The PDK used here is IHP SG13G2 with a modified .lib file: the timing, capacitance and power values were changed, while the .lef, .gds and wire RC files are unchanged. All results below are for the modified .lib, and differ from what the original PDK gives.

`config.mk`:
```
export PLATFORM = ihp-sg13g2
export DESIGN_NAME = scan_config_reg
export DESIGN_NICKNAME = d
export VERILOG_FILES = /design/src/rtl/scan_config_reg.sv
export SDC_FILE = /design/constraint.sdc
export NUM_CORES = 1
export LEC_CHECK = 0
export BUFFER_PORTS_ARGS = -buffer_cell sg13g2_buf_4
export CELL_PAD_IN_SITES_DETAIL_PLACEMENT = 1
export CELL_PAD_IN_SITES_GLOBAL_PLACEMENT = 2
export CORE_UTILIZATION = 39
export DETAILED_ROUTE_END_ITERATION = 10
export LIB_FILES = /design/modified/sg13g2_stdcell_typ_1p20V_25C.lib
export PLACE_DENSITY_LB_ADDON = 0.2
export SLEW_MARGIN = 20
export SYNTH_ARGS = -nofsm -noshare
export SYNTH_HDL_FRONTEND = slang
export SYNTH_SLANG_ARGS = --single-unit
```
`constraint.sdc`:
```
create_clock -name clk -period 3 [get_ports clk]
set_clock_uncertainty 0.1 [all_clocks]
set_input_delay 0.6 -clock clk [delete_from_list [all_inputs] [get_ports clk]]
set_output_delay 0.6 -clock clk [all_outputs]
set_load 0.05 [all_outputs]
```
`src/rtl/scan_config_reg.sv`:
```
// WIDTH-bit scannable configuration register: serial shift stage, shadow (update)
// stage driving the fabric, and a three-state session FSM. rst is active-low, async.
module scan_config_reg #(
    parameter int unsigned WIDTH = 8,
    parameter int unsigned CNT_W = $clog2(WIDTH) + 1
) (
    input  logic             clk,
    input  logic             rst,
    input  logic [WIDTH-1:0] D,
    input  logic             wen,
    input  logic             scan_en,
    input  logic             scan_valid,
    input  logic             scan_in,
    output logic             scan_out,
    output logic [WIDTH-1:0] Q,
    output logic             busy,
    output logic             cfg_done,
    output logic             cfg_abort
);

    typedef enum logic [1:0] {
        IDLE   = 2'd0,
        SHIFT  = 2'd1,
        UPDATE = 2'd2
    } state_t;

    localparam logic [CNT_W-1:0] LAST_BIT = CNT_W'(WIDTH - 1);

    state_t             state_q, state_d;
    logic [WIDTH-1:0]   shift_q, shift_d;
    logic [WIDTH-1:0]   q_q, q_d;
    logic [CNT_W-1:0]   count_q, count_d;
    logic               done_q, done_d;
    logic               abort_q, abort_d;

    always_ff @(posedge clk or negedge rst) begin
        if (!rst) begin
            state_q <= IDLE;
            shift_q <= '0;
            q_q     <= '0;
            count_q <= '0;
            done_q  <= 1'b0;
            abort_q <= 1'b0;
        end else begin
            state_q <= state_d;
            shift_q <= shift_d;
            q_q     <= q_d;
            count_q <= count_d;
            done_q  <= done_d;
            abort_q <= abort_d;
        end
    end

    always_comb begin
        state_d = state_q;
        shift_d = shift_q;
        q_d     = q_q;
        count_d = count_q;
        done_d  = 1'b0;
        abort_d = 1'b0;

        case (state_q)
            IDLE: begin
                // Keep the shift stage mirroring the shadow so readback starts from live config
                shift_d = q_q;
                if (scan_en) begin
                    state_d = SHIFT;
                    count_d = '0;
                end else if (wen) begin
                    q_d     = D;
                    shift_d = D;
                end
            end

            SHIFT: begin
                if (!scan_en) begin
                    state_d = IDLE;
                    abort_d = 1'b1;
                end else if (scan_valid) begin
                    shift_d = {scan_in, shift_q[WIDTH-1:1]};
                    count_d = count_q + CNT_W'(1);
                    if (count_q == LAST_BIT) begin
                        state_d = UPDATE;
                    end
                end
            end

            UPDATE: begin
                q_d     = shift_q;
                done_d  = 1'b1;
                state_d = IDLE;
            end

            default: begin
                state_d = IDLE;
            end
        endcase
    end

    assign scan_out  = shift_q[0];
    assign Q         = q_q;
    assign busy      = (state_q == SHIFT) || (state_q == UPDATE);
    assign cfg_done  = done_q;
    assign cfg_abort = abort_q;

endmodule

```
`ihp-sg13g2_excerpts/config.mk`:
```
# Some lines of ihp-sg13g2/config.mk
# The design's config.mk overrides what is set with ?=.
export DONT_USE_CELLS += \
sg13g2_lgcp_1 \
sg13g2_sighold \
sg13g2_slgcp_1 \
sg13g2_dfrbp_2
export CORE_MARGIN ?= 17.5
export PLACE_DENSITY ?= 0.65
export MIN_ROUTING_LAYER    ?= Metal2
export MAX_ROUTING_LAYER    ?= Metal5
```
`ihp-sg13g2_excerpts/tech.lef`:
```
# Some lines of ihp-sg13g2/lef/sg13g2_tech.lef
LAYER Metal2
  TYPE ROUTING ;
  DIRECTION VERTICAL ;
  PITCH 0.48 ;
  WIDTH 0.20 ;
END Metal2
LAYER Metal3
  TYPE ROUTING ;
  DIRECTION HORIZONTAL ;
  PITCH 0.42 ;
  WIDTH 0.20 ;
END Metal3
LAYER Metal4
  TYPE ROUTING ;
  DIRECTION VERTICAL ;
  PITCH 0.48 ;
  WIDTH 0.20 ;
END Metal4
LAYER Metal5
  TYPE ROUTING ;
  DIRECTION HORIZONTAL ;
  PITCH 0.42 ;
  WIDTH 0.20 ;
END Metal5
# Some lines of ihp-sg13g2/lef/sg13g2_stdcell.lef
SITE CoreSite
  CLASS CORE ;
  SIZE 0.48 BY 3.78 ;
END CoreSite
```
`ihp-sg13g2_excerpts/setRC.tcl`:
```
# Some lines of ihp-sg13g2/setRC.tcl
# Resistance in kohm and capacitance in pF, per um of wire. Final timing uses extracted values instead.
set_layer_rc -layer Metal2 -resistance 2.53519E-03 -capacitance 1.69121E-04
set_layer_rc -layer Metal3 -resistance 1.54329E-03 -capacitance 1.82832E-04
set_layer_rc -layer Metal4 -resistance 6.31424E-04 -capacitance 1.66454E-04
set_layer_rc -layer Metal5 -resistance 6.84051E-04 -capacitance 8.57431E-05
set_wire_rc -signal -resistance 2.07259E-03 -capacitance 1.73072E-04
set_wire_rc -clock -resistance 2.48603E-03 -capacitance 1.44812E-04
```
`ihp-sg13g2_excerpts/modified/cells.lib`:
```
/* modified .lib (not the original values) */
/* Excerpt of the modified library that the flow read. Cells: for some kinds of gate, the type with
   the most instances after synthesis (run 1). Some cells of the worst setup path after synthesis
   (run 1) are included. Some of that path's arcs have their delay table, with only the index points
   near the path's slews and loads. Of an arc's conditions, only those that set its delay on the
   path are kept. Further tables are examples, with their first few index points only. Everything
   else is left out. */
/* /design/modified/sg13g2_stdcell_typ_1p20V_25C.lib (modified) */
library (sg13g2_stdcell_typ_1p20V_25C) {
  delay_model : table_lookup;
  capacitive_load_unit (1,pf);
  leakage_power_unit : "1pW";
  time_unit : "1ns";
  voltage_unit : "1V";
  nom_voltage : 1.2;
  power_lut_template (POWER_7x7ds1) {
    variable_1 : input_transition_time;
    variable_2 : total_output_net_capacitance;
  }
  lu_table_template (TIMING_DELAY_7x7ds1) {
    variable_1 : input_net_transition;
    variable_2 : total_output_net_capacitance;
  }
  power_lut_template (passive_POWER_7x1ds1) {
    variable_1 : input_transition_time;
  }
  cell (sg13g2_a22oi_1) {
    area : 10.8486;
    cell_leakage_power : 106.926;
    pin (Y) {
      direction : "output";
      function : "!((A1*A2)+(B1*B2))";
      timing () {
        related_pin : "B2";
        timing_sense : negative_unate;
        timing_type : combinational;
        when : "(A1 * !A2)";
        cell_rise (TIMING_DELAY_7x7ds1) {
          index_1 ("0.0186, 0.0966");
          index_2 ("0.001, 0.0234");
          values ( \
            "0.0664724, 0.246557", \
            "0.104337, 0.294648" \
          );
        }
      }
      internal_power () {
        related_pin : "B2";
        rise_power (POWER_7x7ds1) {
          index_1 ("0.0186, 0.0966");
          index_2 ("0.001, 0.0234, 0.039");
          values ( \
            "0.00247893, 0.00271301, 0.00270171", \
            "0.00222526, 0.0024964, 0.00255428" \
          );
        }
      }
    }
    pin (A1) {
      direction : "input";
      capacitance : 0.00310361;
      rise_capacitance : 0.00308057;
      fall_capacitance : 0.00312665;
    }
    pin (A2) {
      direction : "input";
      capacitance : 0.00309569;
      rise_capacitance : 0.00314706;
      fall_capacitance : 0.00304433;
    }
    pin (B1) {
      direction : "input";
      capacitance : 0.00303787;
      rise_capacitance : 0.00317505;
      fall_capacitance : 0.0029007;
    }
    pin (B2) {
      direction : "input";
      capacitance : 0.00301539;
      rise_capacitance : 0.00307879;
      fall_capacitance : 0.002952;
    }
  }
  cell (sg13g2_and3_1) {
    area : 12.7008;
    cell_leakage_power : 108.53;
    pin (X) {
      direction : "output";
      function : "(A*B*C)";
      timing () {
        related_pin : "A";
        timing_sense : positive_unate;
        timing_type : combinational;
        cell_rise (TIMING_DELAY_7x7ds1) {
          index_1 ("0.0186, 0.0966, 0.174");
          index_2 ("0.001, 0.0234");
          values ( \
            "0.124063, 0.228401", \
            "0.167946, 0.272989", \
            "0.199892, 0.307053" \
          );
        }
      }
    }
    pin (A) {
      direction : "input";
      capacitance : 0.00339786;
      rise_capacitance : 0.00338832;
      fall_capacitance : 0.00340739;
    }
    pin (B) {
      direction : "input";
      capacitance : 0.00336931;
      rise_capacitance : 0.00342575;
      fall_capacitance : 0.00331287;
    }
    pin (C) {
      direction : "input";
      capacitance : 0.00338012;
      rise_capacitance : 0.00345266;
      fall_capacitance : 0.00330759;
    }
  }
  cell (sg13g2_buf_2) {
    area : 9.072;
    cell_leakage_power : 128.897;
    pin (X) {
      direction : "output";
      function : "A";
    }
    pin (A) {
      direction : "input";
      capacitance : 0.00366696;
      rise_capacitance : 0.0037282;
      fall_capacitance : 0.00360573;
    }
  }
  cell (sg13g2_buf_8) {
    area : 23.5872;
    pin (X) {
      direction : "output";
      function : "A";
      timing () {
        related_pin : "A";
        timing_sense : positive_unate;
        timing_type : combinational;
        cell_rise (TIMING_DELAY_7x7ds1) {
          index_1 ("0.174, 0.3294");
          index_2 ("0.001, 0.1872");
          values ( \
            "0.12419, 0.203969", \
            "0.161536, 0.246001" \
          );
        }
      }
    }
    pin (A) {
      direction : "input";
      capacitance : 0.0119921;
      rise_capacitance : 0.0121924;
      fall_capacitance : 0.0117918;
    }
  }
  cell (sg13g2_dfrbpq_1) {
    area : 48.9888;
    cell_leakage_power : 393.097;
    pin (Q) {
      direction : "output";
      function : "IQ";
      timing () {
        related_pin : "CLK";
        timing_sense : non_unate;
        timing_type : rising_edge;
        cell_rise (TIMING_DELAY_7x7ds1) {
          index_1 ("0.0186, 0.0966");
          index_2 ("0.001, 0.0234, 0.039");
          values ( \
            "0.131302, 0.186107, 0.222492", \
            "0.162862, 0.21815, 0.254633" \
          );
        }
      }
    }
    pin (CLK) {
      direction : "input";
      capacitance : 0.00407143;
      rise_capacitance : 0.00436494;
      fall_capacitance : 0.00372899;
      internal_power () {
        rise_power (passive_POWER_7x1ds1) {
          index_1 ("0.0186, 0.0966, 0.174");
          values ( \
            "0.00629668, 0.00607648, 0.00609153" \
          );
        }
      }
    }
    pin (D) {
      direction : "input";
      capacitance : 0.00208684;
      rise_capacitance : 0.00207201;
      fall_capacitance : 0.00210169;
    }
    pin (RESET_B) {
      direction : "input";
      capacitance : 0.00747739;
      rise_capacitance : 0.00749199;
      fall_capacitance : 0.00746522;
    }
    ff (IQ,IQN) {
      clear : "RESET_B'";
      clocked_on : "CLK";
      next_state : "D";
    }
  }
  cell (sg13g2_inv_1) {
    area : 5.4432;
    cell_leakage_power : 42.2121;
    pin (Y) {
      direction : "output";
      function : "!(A)";
      timing () {
        related_pin : "A";
        timing_sense : negative_unate;
        timing_type : combinational;
        cell_rise (TIMING_DELAY_7x7ds1) {
          index_1 ("0.0186, 0.0966");
          index_2 ("0.001, 0.0234, 0.039");
          values ( \
            "0.0263228, 0.108668, 0.164015", \
            "0.0509868, 0.163045, 0.220598" \
          );
        }
      }
    }
    pin (A) {
      direction : "input";
      capacitance : 0.00338359;
      rise_capacitance : 0.00344466;
      fall_capacitance : 0.00332254;
    }
  }
  cell (sg13g2_mux2_1) {
    area : 18.144;
    cell_leakage_power : 128.096;
    pin (X) {
      direction : "output";
      function : "(!S*A0)+(S*A1)";
      timing () {
        related_pin : "S";
        timing_sense : negative_unate;
        timing_type : combinational;
        when : "(A0 * !A1)";
        cell_fall (TIMING_DELAY_7x7ds1) {
          index_1 ("0.0186, 0.0966, 0.174");
          index_2 ("0.001, 0.0234");
          values ( \
            "0.108113, 0.159654", \
            "0.134154, 0.185638", \
            "0.150747, 0.202139" \
          );
        }
      }
    }
    pin (A0) {
      direction : "input";
      capacitance : 0.00342008;
      rise_capacitance : 0.0034723;
      fall_capacitance : 0.00336784;
    }
    pin (A1) {
      direction : "input";
      capacitance : 0.00354807;
      rise_capacitance : 0.00360009;
      fall_capacitance : 0.00349605;
    }
    pin (S) {
      direction : "input";
      capacitance : 0.00621188;
      rise_capacitance : 0.00626881;
      fall_capacitance : 0.00615496;
    }
  }
  cell (sg13g2_nand3_1) {
    area : 9.072;
    cell_leakage_power : 47.0798;
    pin (Y) {
      direction : "output";
      function : "!(A*B*C)";
      timing () {
        related_pin : "A";
        timing_sense : negative_unate;
        timing_type : combinational;
        cell_rise (TIMING_DELAY_7x7ds1) {
          index_1 ("0.0186, 0.0966, 0.174");
          index_2 ("0.001, 0.0234, 0.039");
          values ( \
            "0.0204949, 0.0715098, 0.106101", \
            "0.0394354, 0.105894, 0.141598", \
            "0.048834, 0.133218, 0.173036" \
          );
        }
      }
    }
    pin (A) {
      direction : "input";
      capacitance : 0.00334053;
      rise_capacitance : 0.00338226;
      fall_capacitance : 0.00329881;
    }
    pin (B) {
      direction : "input";
      capacitance : 0.00349101;
      rise_capacitance : 0.0036133;
      fall_capacitance : 0.00336872;
    }
    pin (C) {
      direction : "input";
      capacitance : 0.00345584;
      rise_capacitance : 0.00359629;
      fall_capacitance : 0.00331538;
    }
  }
  cell (sg13g2_nor2b_2) {
    area : 12.7008;
    pin (Y) {
      direction : "output";
      function : "!(A+!B_N)";
      timing () {
        related_pin : "B_N";
        timing_sense : positive_unate;
        timing_type : combinational;
        cell_rise (TIMING_DELAY_7x7ds1) {
          index_1 ("0.0186, 0.0966");
          index_2 ("0.001, 0.0468");
          values ( \
            "0.0966255, 0.263198", \
            "0.143398, 0.310116" \
          );
        }
      }
    }
    pin (A) {
      direction : "input";
      capacitance : 0.00691941;
      rise_capacitance : 0.00711014;
      fall_capacitance : 0.0067287;
    }
    pin (B_N) {
      direction : "input";
      capacitance : 0.00327017;
      rise_capacitance : 0.00332452;
      fall_capacitance : 0.00321582;
    }
  }
  cell (sg13g2_nor3_1) {
    area : 9.072;
    cell_leakage_power : 51.3454;
    pin (Y) {
      direction : "output";
      function : "!(A+B+C)";
    }
    pin (A) {
      direction : "input";
      capacitance : 0.0036734;
      rise_capacitance : 0.00362356;
      fall_capacitance : 0.00372322;
    }
    pin (B) {
      direction : "input";
      capacitance : 0.00368716;
      rise_capacitance : 0.00367543;
      fall_capacitance : 0.00369889;
    }
    pin (C) {
      direction : "input";
      capacitance : 0.00353649;
      rise_capacitance : 0.00363094;
      fall_capacitance : 0.00344203;
    }
  }
  cell (sg13g2_o21ai_1) {
    area : 9.072;
    cell_leakage_power : 96.2464;
    pin (Y) {
      direction : "output";
      function : "!((A1+A2)*B1)";
      timing () {
        related_pin : "B1";
        timing_sense : negative_unate;
        timing_type : combinational;
        when : "(!A1 * A2)";
        cell_fall (TIMING_DELAY_7x7ds1) {
          index_1 ("0.0966, 0.174");
          index_2 ("0.001, 0.0234");
          values ( \
            "0.0646616, 0.20778", \
            "0.0785692, 0.250309" \
          );
        }
      }
      internal_power () {
        related_pin : "B1";
        rise_power (POWER_7x7ds1) {
          index_1 ("0.0186, 0.0966, 0.174");
          index_2 ("0.001, 0.0234");
          values ( \
            "0.001519, 0.00197964", \
            "0.00138144, 0.00176794", \
            "0.00151444, 0.00163819" \
          );
        }
      }
    }
    pin (A1) {
      direction : "input";
      capacitance : 0.00374242;
      rise_capacitance : 0.00384524;
      fall_capacitance : 0.0036396;
    }
    pin (A2) {
      direction : "input";
      capacitance : 0.00370807;
      rise_capacitance : 0.00391557;
      fall_capacitance : 0.00350056;
    }
    pin (B1) {
      direction : "input";
      capacitance : 0.00356269;
      rise_capacitance : 0.00366258;
      fall_capacitance : 0.0034628;
    }
  }
}
```
Results with the modified .lib:
* The excerpt's cells in the synthesized netlist (run 1)
Instances and area:
- dfrbpq_1 | number 24, total area 1175.7 µm²
- a22oi_1 | number 24, total area 260.4 µm²
- o21ai_1 | number 16, total area 145.2 µm²
- mux2_1 | number 8, total area 145.2 µm²
- nand3_1 | number 8, total area 72.6 µm²
- and3_1 | number 5, total area 63.5 µm²
- nor3_1 | number 4, total area 36.3 µm²
- nor2b_2 | number 2, total area 25.4 µm²
- buf_2 | number 2, total area 18.1 µm²
- buf_8 | number 1, total area 23.6 µm²
- inv_1 | number 1, total area 5.4 µm²
- other types (12) | number 33, total area 308.4 µm²
- total | number 128, total area 2279.8 µm²

* Cell delays on the worst setup path before layout (run 1)
OpenSTA, ideal clock, no wires.
Launch: kind in2reg, input arrival 0.6000 ns
Arcs:
- nor2b_2 | arc B_N to Y, transitions rise to rise, input slew 0.0000 ns, fanout 7, output load 0.0357 pF, arc delay 0.2117 ns
- buf_8 | arc A to X, transitions rise to rise, input slew 0.1997 ns, fanout 10, output load 0.0547 pF, arc delay 0.1536 ns
- mux2_1 | arc S to X, transitions rise to fall, input slew 0.0499 ns, fanout 1, output load 0.0030 pF, arc delay 0.1231 ns
- a22oi_1 | arc B2 to Y, transitions fall to rise, input slew 0.0307 ns, fanout 1, output load 0.0037 pF, arc delay 0.0939 ns
- o21ai_1 | arc B1 to Y, transitions rise to fall, input slew 0.1042 ns, fanout 1, output load 0.0021 pF, arc delay 0.0732 ns
End of the path: arrival 1.2555 ns, required time 2.7878 ns, path slack 1.5323 ns

Results with the modified .lib:
==> results of run 1 <==
-- worst reg2reg max path, delay by kind of cell, from the launching register on --
family | cells | stage delay (ns)
flops | 1 | 0.23
buf+inv | 2 | 0.53
compound gates | 2 | 0.18
simple gates | 1 | 0.23
-- synthesized netlist by cell type (3+ instances only) --
library cell and number:
a22oi_1 24, dfrbpq_1 24, o21ai_1 16, mux2_1 8, nand3_1 8, a21oi_1 7, nand2_1 7, and3_1 5
nand3b_1 4, nor3_1 4, nand2b_1 3, nor2_1 3
-- kinds of logic after synthesis --
kind of cell,count (synthesis),synth area share (%)
compound gates,47,20.6
buf+inv,7,3.34
flops,24,51.6
mux,8,6.37
simple gates,42,18.1
-- power breakdown --
part	total [mW]	switching, mW	internal (mW)
logic	0.114	0.0753	0.0391
registers	0.298	0.0292	0.268
clock network	0.125	0.0883	0.0365
-- metrics by stage --
step | total power, mW | util, % | cell area, um2 | setup WS (ns) | std cells
after floorplan | 0.369 | - | 2280 | 1.53 | 128
after global placement | 0.412 | 48.8 | 2660 | 1.10 | 159
after detailed placement | 0.416 | 48.8 | 2660 | 1.06 | 159
after CTS | 0.542 | 50.2 | 2730 | 1.28 | 164
after global routing | 0.569 | 50.2 | 2730 | 1.17 | 164
final | 0.537 | 50.2 | 2730 | 1.28 | 164
-- worst max path at each step --
stage               slack, ns  cells after the start          to  startpoint
finish                   1.28                      7        Q[4]         wen
global route             1.17                      7        Q[4]         wen
global placement         1.10                      7        Q[4]         wen
CTS                      1.28                      7        Q[4]         wen
floorplan                1.53                      5  shift_q[6]         wen
detailed placement       1.06                      7        Q[4]         wen
-- layout make-up --
type                            count  area (um2)
Timing Repair Buffer               37         450
Clock buffer                        5        72.6
Multi-Input combinational cell     97        1030
Sequential cell                    24        1180
Fill cell                         369        2710
Inverter                            1        5.44
-- state kept, by name, summed over array words and instances, names as in the netlist --
signal	cells
Q	8
cfg_abort	1
cfg_done	1
count_q	4
shift_q	8
state_q	2
-- routing by layer --
metal	vias to the layer above	share of wire (%)	routed length (um)	track usage, %
Metal1	579	-	-	-
Metal4	0	0.76	36	0
Metal2	519	53	2500	13.8
Metal3	10	46	2190	9.25
Metal5	-	0	0	0
==> qor.csv, run 1 <==
metric;value;unit
status;finished clean;
slew_headroom;86.3;%
cp_num_buf_inv;3;
taps;0;
fin_crit_sh;57.4;%
setup_viol;0;
cts.sinks;24;
crit_chain;buf_4, nor2b_2, buf_1, buf_1, and3_1, a21oi_1, o21ai_1;
yosys.area.top_type;dfrbpq_1;
grt-ovfl-total;0;
ios;26;
cts.path.max_buffers;2;
startpoint_type;primary input;
whs_endpoint;count_q[3];
ys_types;23;
synth_top_area_share;51.6;%
grt_first_pass_wirelength;7.84;mm
clkTransAtPathRegs;0.06;ns
gp_congestion;0.486;
max_slew.worst_pin.slew;0.342;ns
drive_gt1_share;21.3;%
drc_errors;0;
cts_tree;done;
drtIter0Drc;60;
synth_flop_cell;dfrbpq_1;
wire_per_inst;28.8;um
drv_fanout;0;
numCtsBuffers;5;
holdWs;0.195;ns
peakVddDrop;1510;uV
viasPerCell;6.76;
seq_area_frac_synth;51.6;%
synthToLayoutAreaGrowth;19.8;%
holdCritStartpoint;count_q[3];
synth_warnings;1;
drtAntennaViolNets;0;
antenna_found_initial;0;
r2r_slack;1.63;ns
layout_commonest_cell;buf_4;
required;3.01;ns
drt_first_pass_iters;4;
die_h;111;um
min_period;1.72;ns
grt_max_degree;9;
cpPeakStageDelay;0.28;ns
rows;19;
rr_worst_depth;5;
port-buffer-count;25;
path_common_cell;buf_1;
cp.arrival;1.73;ns
worstPathMaxFanout;8;
synth_area_leaders;dfrbpq_1, a22oi_1, mux2_1;
min-delay-path-class;reg -> reg;
powerDensity;196;mW/mm2
track_usage;5.62;%
slowest_stage;buf_1;
cts-resized-gates;0;
crit_path_end_kind;flip-flop;
die_area;0.0124;mm2
cts.root.buffer_cell;buf_4;
slew_viol_final;0;
vias;1108;
start_util;41.9;%
antennaDiodeCount;0;
cp_top_family;buffers and inverters;
final_nets;180;
drv_cap;0;
p_leak;77.1;nW
routed_wl;4.73;mm
worstSkewPairLatency;0.22;ns
syn-num-nets;142;
grt_pass1_vias;1253;
syn_inst;128;
r2r-end;Q[3];
fin_setup_tns;0;ns
r2r-start;state_q[0];
fmax;580;MHz
ctsHoldBuffers;0;
syn_avg_cell_area;17.8;um2
htree_levels;2;
rsz0062_at_grt;no;
most-common-layout-cells;buf_4, dfrbpq_1, a22oi_1, o21ai_1, buf_1;
hold_viol;0;
design.core.area;0.00545;mm2
cts_setup_buffers;0;
ys_ff_latch;24;
synth_area;0.00228;mm2
place_hpwl;3.57;mm
die_x;111;um
hold_depth;2;
worst-setup-path-type;in -> reg;
Power figures use the tool's default switching activity.
==> run 2, diff against run 1 <==
CORE_UTILIZATION = 37   (was 39)
clock period = 1.6 ns   (was 3 ns; I/O delays follow)
Results with the modified .lib:
==> run 2 against run 1 <==
  * Die area grew 3.7%
  * Sequential power increased by 88%
  * Register-to-register slack got worse by 1.3 ns
  * Critical path depth is 4 lower
  * Total power up 88%
  * Flip-flop and latch count stayed put
  * Routed wire length grew 7.5%
  * Via count rose by 1.4%
  * Non-clock buffer count up 3
  * Sequential share of layout area down 0.37 points
  * Critical endpoint is now busy
  * Largest power group unchanged
==> qor.csv, run 2 (synthesis results as in run 1) <==
metric;value;unit;change
fin_area;0.00276;mm2;was 0.00273 mm2
pwr-share-clk;22.9;%;was 23.3%
holdWs;0.164;ns;was 0.195 ns
worstPathMaxFanout;8;;unchanged
viasPerCell;6.72;;was 6.76
fin_crit_sh;87.3;%;
dp.cells;162;;was 159
crit_chain;nor2b_2, nand2b_1, buf_4;;was buf_4, nor2b_2, buf_1, buf_1, and3_1, a21oi_1, o21ai_1
fin_setup_tns;0;ns;unchanged
die_area;0.0129;mm2;was 0.0124 mm2
drv_cap;0;;unchanged
cp_num_buf_inv;1;;was 3
min_period;1.40;ns;
cts_tree;done;;unchanged
setup_viol;0;;unchanged
fmax;716;MHz;
drc_errors;0;;unchanged
most-common-layout-cells;buf_4, dfrbpq_1, a22oi_1, o21ai_1, buf_1;;unchanged
cts_setup_buffers;0;;unchanged
start_util;38.6;%;was 41.9%
gp_congestion;0.489;;was 0.486
grt_pass1_vias;1197;;was 1253
ctsHoldBuffers;0;;unchanged
p_sw;0.363;mW;was 0.193 mW
hold_viol;0;;unchanged
rows;20;;was 19
switching_share;36.0;%;was 35.9%
startpoint_type;flip-flop;;was primary input
htree_levels;2;;unchanged
worst_slack;0.204;ns;was 1.28 ns
wire_per_inst;30.4;um;was 28.8 um
cp.arrival;0.98;ns;was 1.73 ns
drv_fanout;0;;unchanged
port-buffer-count;25;;unchanged
r2r-start;state_q[1];;was state_q[0]
whs_endpoint;cfg_abort;;was count_q[3]
grt-ovfl-total;0;;unchanged
drive_gt1_share;21.6;%;was 21.3%
max_slew.worst_pin.slew;0.329;ns;was 0.342 ns
min-delay-path-class;in -> reg;;was reg -> reg
placed_area;0.00268;mm2;was 0.00266 mm2
final_nets;183;;was 180
crit_path_end_kind;output port;;was flip-flop
cts.root.buffer_cell;buf_4;;unchanged
place_hpwl;3.85;mm;was 3.57 mm
drt_first_pass_iters;4;;unchanged
hold_depth;2;;unchanged
peakVddDrop;2280;uV;was 1510 uV
powerDensity;366;mW/mm2;was 196 mW/mm2
vias;1123;;was 1108
post-route-util;46.6;%;was 50.2%
clkTransAtPathRegs;0.06;ns;about the same
layout_commonest_cell;buf_4;;unchanged
r2r_slack;0.36;ns;was 1.63 ns
grt_max_degree;9;;unchanged
holdCritStartpoint;scan_en;;was count_q[3]
rsz0062_at_grt;no;;unchanged
grt_first_pass_wirelength;7.95;mm;was 7.84 mm
worstSkewPairLatency;0.22;ns;about the same
slowest_stage;nor2b_2;;was buf_1
required;1.18;ns;was 3.01 ns
die_h;114;um;was 111 um
placement.setup.worst_slack;0.133;ns;was 1.06 ns
cpPeakStageDelay;0.28;ns;about the same
cellInternalPower;0.646;mW;was 0.344 mW
worst-setup-path-type;reg -> out;;was in -> reg
track_usage;5.68;%;was 5.62%
taps;0;;unchanged
design.core.area;0.00591;mm2;was 0.00545 mm2
cp_top_family;simple AND/OR/NAND/NOR gates;;was buffers and inverters
numCtsBuffers;5;;unchanged
synthToLayoutAreaGrowth;20.8;%;was 19.8%
slew_viol_final;0;;unchanged
routed_wl;5.08;mm;was 4.73 mm
r2r-end;count_q[1];;was Q[3]
die_x;114;um;was 111 um
cts.path.max_buffers;2;;unchanged
ios;26;;unchanged
pwr-share-comb;21.7;%;was 21.3%
rr_worst_depth;5;;unchanged
antennaDiodeCount;0;;unchanged
cts-resized-gates;0;;unchanged
final_cells;167;;was 164
fillers;405;;was 369
antenna_found_initial;0;;unchanged
power_frac_seq;55.5;%;was 55.4%
p_leak;87.9;nW;was 77.1 nW
slew_headroom;86.9;%;was 86.3%
status;finished clean;;unchanged
cts.sinks;24;;unchanged
drtIter0Drc;46;;was 60
drtAntennaViolNets;0;;unchanged
total_power;1.01;mW;was 0.537 mW
-- run 2: worst max path at each step --
stage	start	end	slack, ns	cells past startpoint
after floorplan	wen	shift_q[6]	0.41	5
after CTS	state_q[1]	busy	0.19	3
after global routing	state_q[1]	busy	0.14	4
final	state_q[1]	busy	0.20	3
after detailed placement	wen	Q[3]	0.13	6
after global placement	wen	Q[3]	0.19	6
-- run 2: area by class of cell --
| class | instances | area [um2] | share of cell area, % |
|---|---|---|---|
| clock buffers | 5 | 72.6 | 2.63 |
| inverters | 1 | 5.44 | 0.197 |
| repair buffers | 40 | 474 | 17.2 |
| multi-input cells | 97 | 1030 | 37.3 |
| flip-flops and latches | 24 | 1180 | 42.7 |
-- run 2: power groups by stage --
stage,logic (mW),registers [mW],clock network [mW]
2_1_floorplan,0.0937,0.598,0
6_report,0.219,0.559,0.231
3_3_place_gp,0.213,0.561,0
5_1_grt,0.237,0.566,0.261
3_5_place_dp,0.220,0.565,0
4_1_cts,0.221,0.559,0.238
-- run 2: per-layer routing --
metal   global-route usage [%]  routed length, um  vias up
Metal5                       0                  0        -
Metal4                       0                 43        0
Metal2                    14.7               2810      521
Metal1                       -                  -      588
Metal3                    8.74               2230       14
==> run 3, diff against run 2 <==
BUFFER_PORTS_ARGS = default   (was -buffer_cell sg13g2_buf_4)
CORE_MARGIN = 17   (was default)
CORE_UTILIZATION = 41   (was 37)
DONT_BUFFER_PORTS = 1   (was default)
Results with the modified .lib:
==> run 3 against run 2 <==
  * Routed wire length down 2.1%
  * Combinational power down 47%
  * Register-to-register slack worse by 0.04 ns
  * Cell count down 17%
  * Global-route usage up 0.38 points
==> qor.csv, run 3 (synthesis results as in run 1) <==
metric;value;unit;change
crit_path_end_kind;output port;;unchanged
die_h;109;um;was 114 um
grt-ovfl-total;0;;unchanged
crit_chain;buf_1, nor2b_2, nand2b_1;;was nor2b_2, nand2b_1, buf_4
crit_start;state_q[1];;unchanged
slowest_stage;dfrbpq_1;;was nor2b_2
gp_congestion;0.463;;was 0.489
fillers;361;;was 405
design.core.area;0.00531;mm2;was 0.00591 mm2
drv_cap;0;;unchanged
die_area;0.0118;mm2;was 0.0129 mm2
drive_gt1_share;7.25;%;was 21.6%
cts.sinks;24;;unchanged
worstSkewPairLatency;0.22;ns;about the same
final_nets;154;;was 183
fin_setup_tns;0;ns;unchanged
min-delay-path-class;in -> reg;;unchanged
cts.path.max_buffers;2;;unchanged
routed_wl;4.98;mm;was 5.08 mm
taps;0;;unchanged
hold_viol;0;;unchanged
ios;26;;unchanged
drt_first_pass_iters;4;;unchanged
track_usage;6.06;%;was 5.68%
power_frac_seq;63.2;%;was 55.5%
cp_num_buf_inv;1;;unchanged
vias;1085;;was 1123
final-seq-area;0.00118;mm2;unchanged
r2r-start;state_q[1];;unchanged
slew_headroom;90.1;%;was 86.9%
cpPeakStageDelay;0.22;ns;was 0.28 ns
cts.root.buffer_cell;buf_4;;unchanged
worst-setup-path-type;reg -> out;;unchanged
post-route-util;44.5;%;was 46.6%
cp.arrival;1.02;ns;was 0.98 ns
port-buffer-count;0;;was 25
worst_slack;0.161;ns;was 0.204 ns
holdCritStartpoint;scan_en;;unchanged
place_hpwl;3.58;mm;was 3.85 mm
start_util;43.0;%;was 38.6%
setup_viol;0;;unchanged
pwr-share-clk;24.7;%;was 22.9%
fmax;695;MHz;was 716 MHz
cellInternalPower;0.619;mW;was 0.646 mW
numCtsBuffers;5;;unchanged
ctsHoldBuffers;0;;unchanged
required;1.18;ns;about the same
p_leak;78.9;nW;was 87.9 nW
slew_viol_final;0;;unchanged
viasPerCell;7.86;;was 6.72
powerDensity;409;mW/mm2;was 366 mW/mm2
pwr-share-comb;12.1;%;was 21.7%
placement.setup.worst_slack;0.213;ns;was 0.133 ns
startpoint_type;flip-flop;;unchanged
rows;19;;was 20
cts-resized-gates;0;;unchanged
synthToLayoutAreaGrowth;3.58;%;was 20.8%
cts_setup_buffers;0;;unchanged
multi_input_area;0.00103;mm2;unchanged
drtIter0Drc;90;;was 46
cts_tree;done;;unchanged
grt_pass1_vias;1112;;was 1197
peakVddDrop;1750;uV;was 2280 uV
wire_per_inst;36.1;um;was 30.4 um
grt_max_degree;25;;was 9
worstPathMaxFanout;6;;was 8
status;finished clean;;unchanged
grt_first_pass_wirelength;7.91;mm;was 7.95 mm
cp_top_family;simple AND/OR/NAND/NOR gates;;unchanged
clkTransAtPathRegs;0.06;ns;about the same
rsz0062_at_grt;no;;unchanged
die_x;109;um;was 114 um
max_slew.worst_pin.slew;0.248;ns;was 0.329 ns
most-common-layout-cells;dfrbpq_1, a22oi_1, o21ai_1, buf_1;;was buf_4, dfrbpq_1, a22oi_1, o21ai_1, buf_1
drc_errors;0;;unchanged
antenna_found_initial;0;;unchanged
fin_crit_sh;89.9;%;was 87.3%
drv_fanout;0;;unchanged
htree_levels;2;;unchanged
switching_share;35.9;%;was 36.0%
drtAntennaViolNets;0;;unchanged
p_sw;0.346;mW;was 0.363 mW
min_period;1.44;ns;was 1.40 ns
antennaDiodeCount;0;;unchanged
## run 3: cell count changes in the layout (fill, tap and decap cells not counted), sizes merged
cell,previous run,this run
buf,45,16
## run 3: worst register-to-register path: stages (launching register included)
cell	delay [ns]
dfrbpq_1	0.22
buf_1	0.19
nor2b_2	0.20
buf_1	0.23
a22oi_1	0.15
o21ai_1	0.08
## run 3: area by class of cell
type / instances / share of cell area [%]
timing repair buffer: 11 / 3.38
multi-input combinational: 97 / 43.5
inverter: 1 / 0.230
sequential: 24 / 49.8
clock buffer: 5 / 3.07
## run 3: stage by stage
| stage | hold slack, ns | instance area [um2] | total power, mW | cells |
|---|---|---|---|---|
| detailed placement | 0.186 | 2290 | 0.732 | 133 |
| finish | 0.0484 | 2360 | 0.965 | 138 |
| CTS | 0.0461 | 2360 | 0.968 | 138 |
| floorplan | 0.157 | 2280 | 0.691 | 128 |
| global route | 0.0375 | 2360 | 1.01 | 138 |
| global placement | 0.174 | 2290 | 0.724 | 133 |
## run 3: worst paths after layout
check                           cells after the start  slack, ns    endpoint
worst max register to register                      5       0.32        Q[3]
max in group asynchronous                           0       1.30        Q[5]
worst min-delay path                                1       0.05   cfg_abort
worst max-delay path                                3       0.16        busy
worst min register to register                      2       0.19  count_q[3]
min in group asynchronous                           0       0.08  count_q[2]
## run 3: power by group through the flow
stage	Sequential, mW	Combinational [mW]	Clock (mW)
2_1_floorplan	0.598	0.0937	0
3_3_place_gp	0.615	0.109	0
3_5_place_dp	0.617	0.115	0
4_1_cts	0.611	0.116	0.241
5_1_grt	0.619	0.132	0.262
6_report	0.610	0.117	0.238
## run 3: routing by layer
layer / vias to the layer above / GRT usage (%) / routed length, um
Metal3: 14 / 8.56 / 2120
Metal1: 525 / - / -
Metal4: 0 / 0 / 104
Metal2: 546 / 16.8 / 2750
Metal5: - / 0 / 0
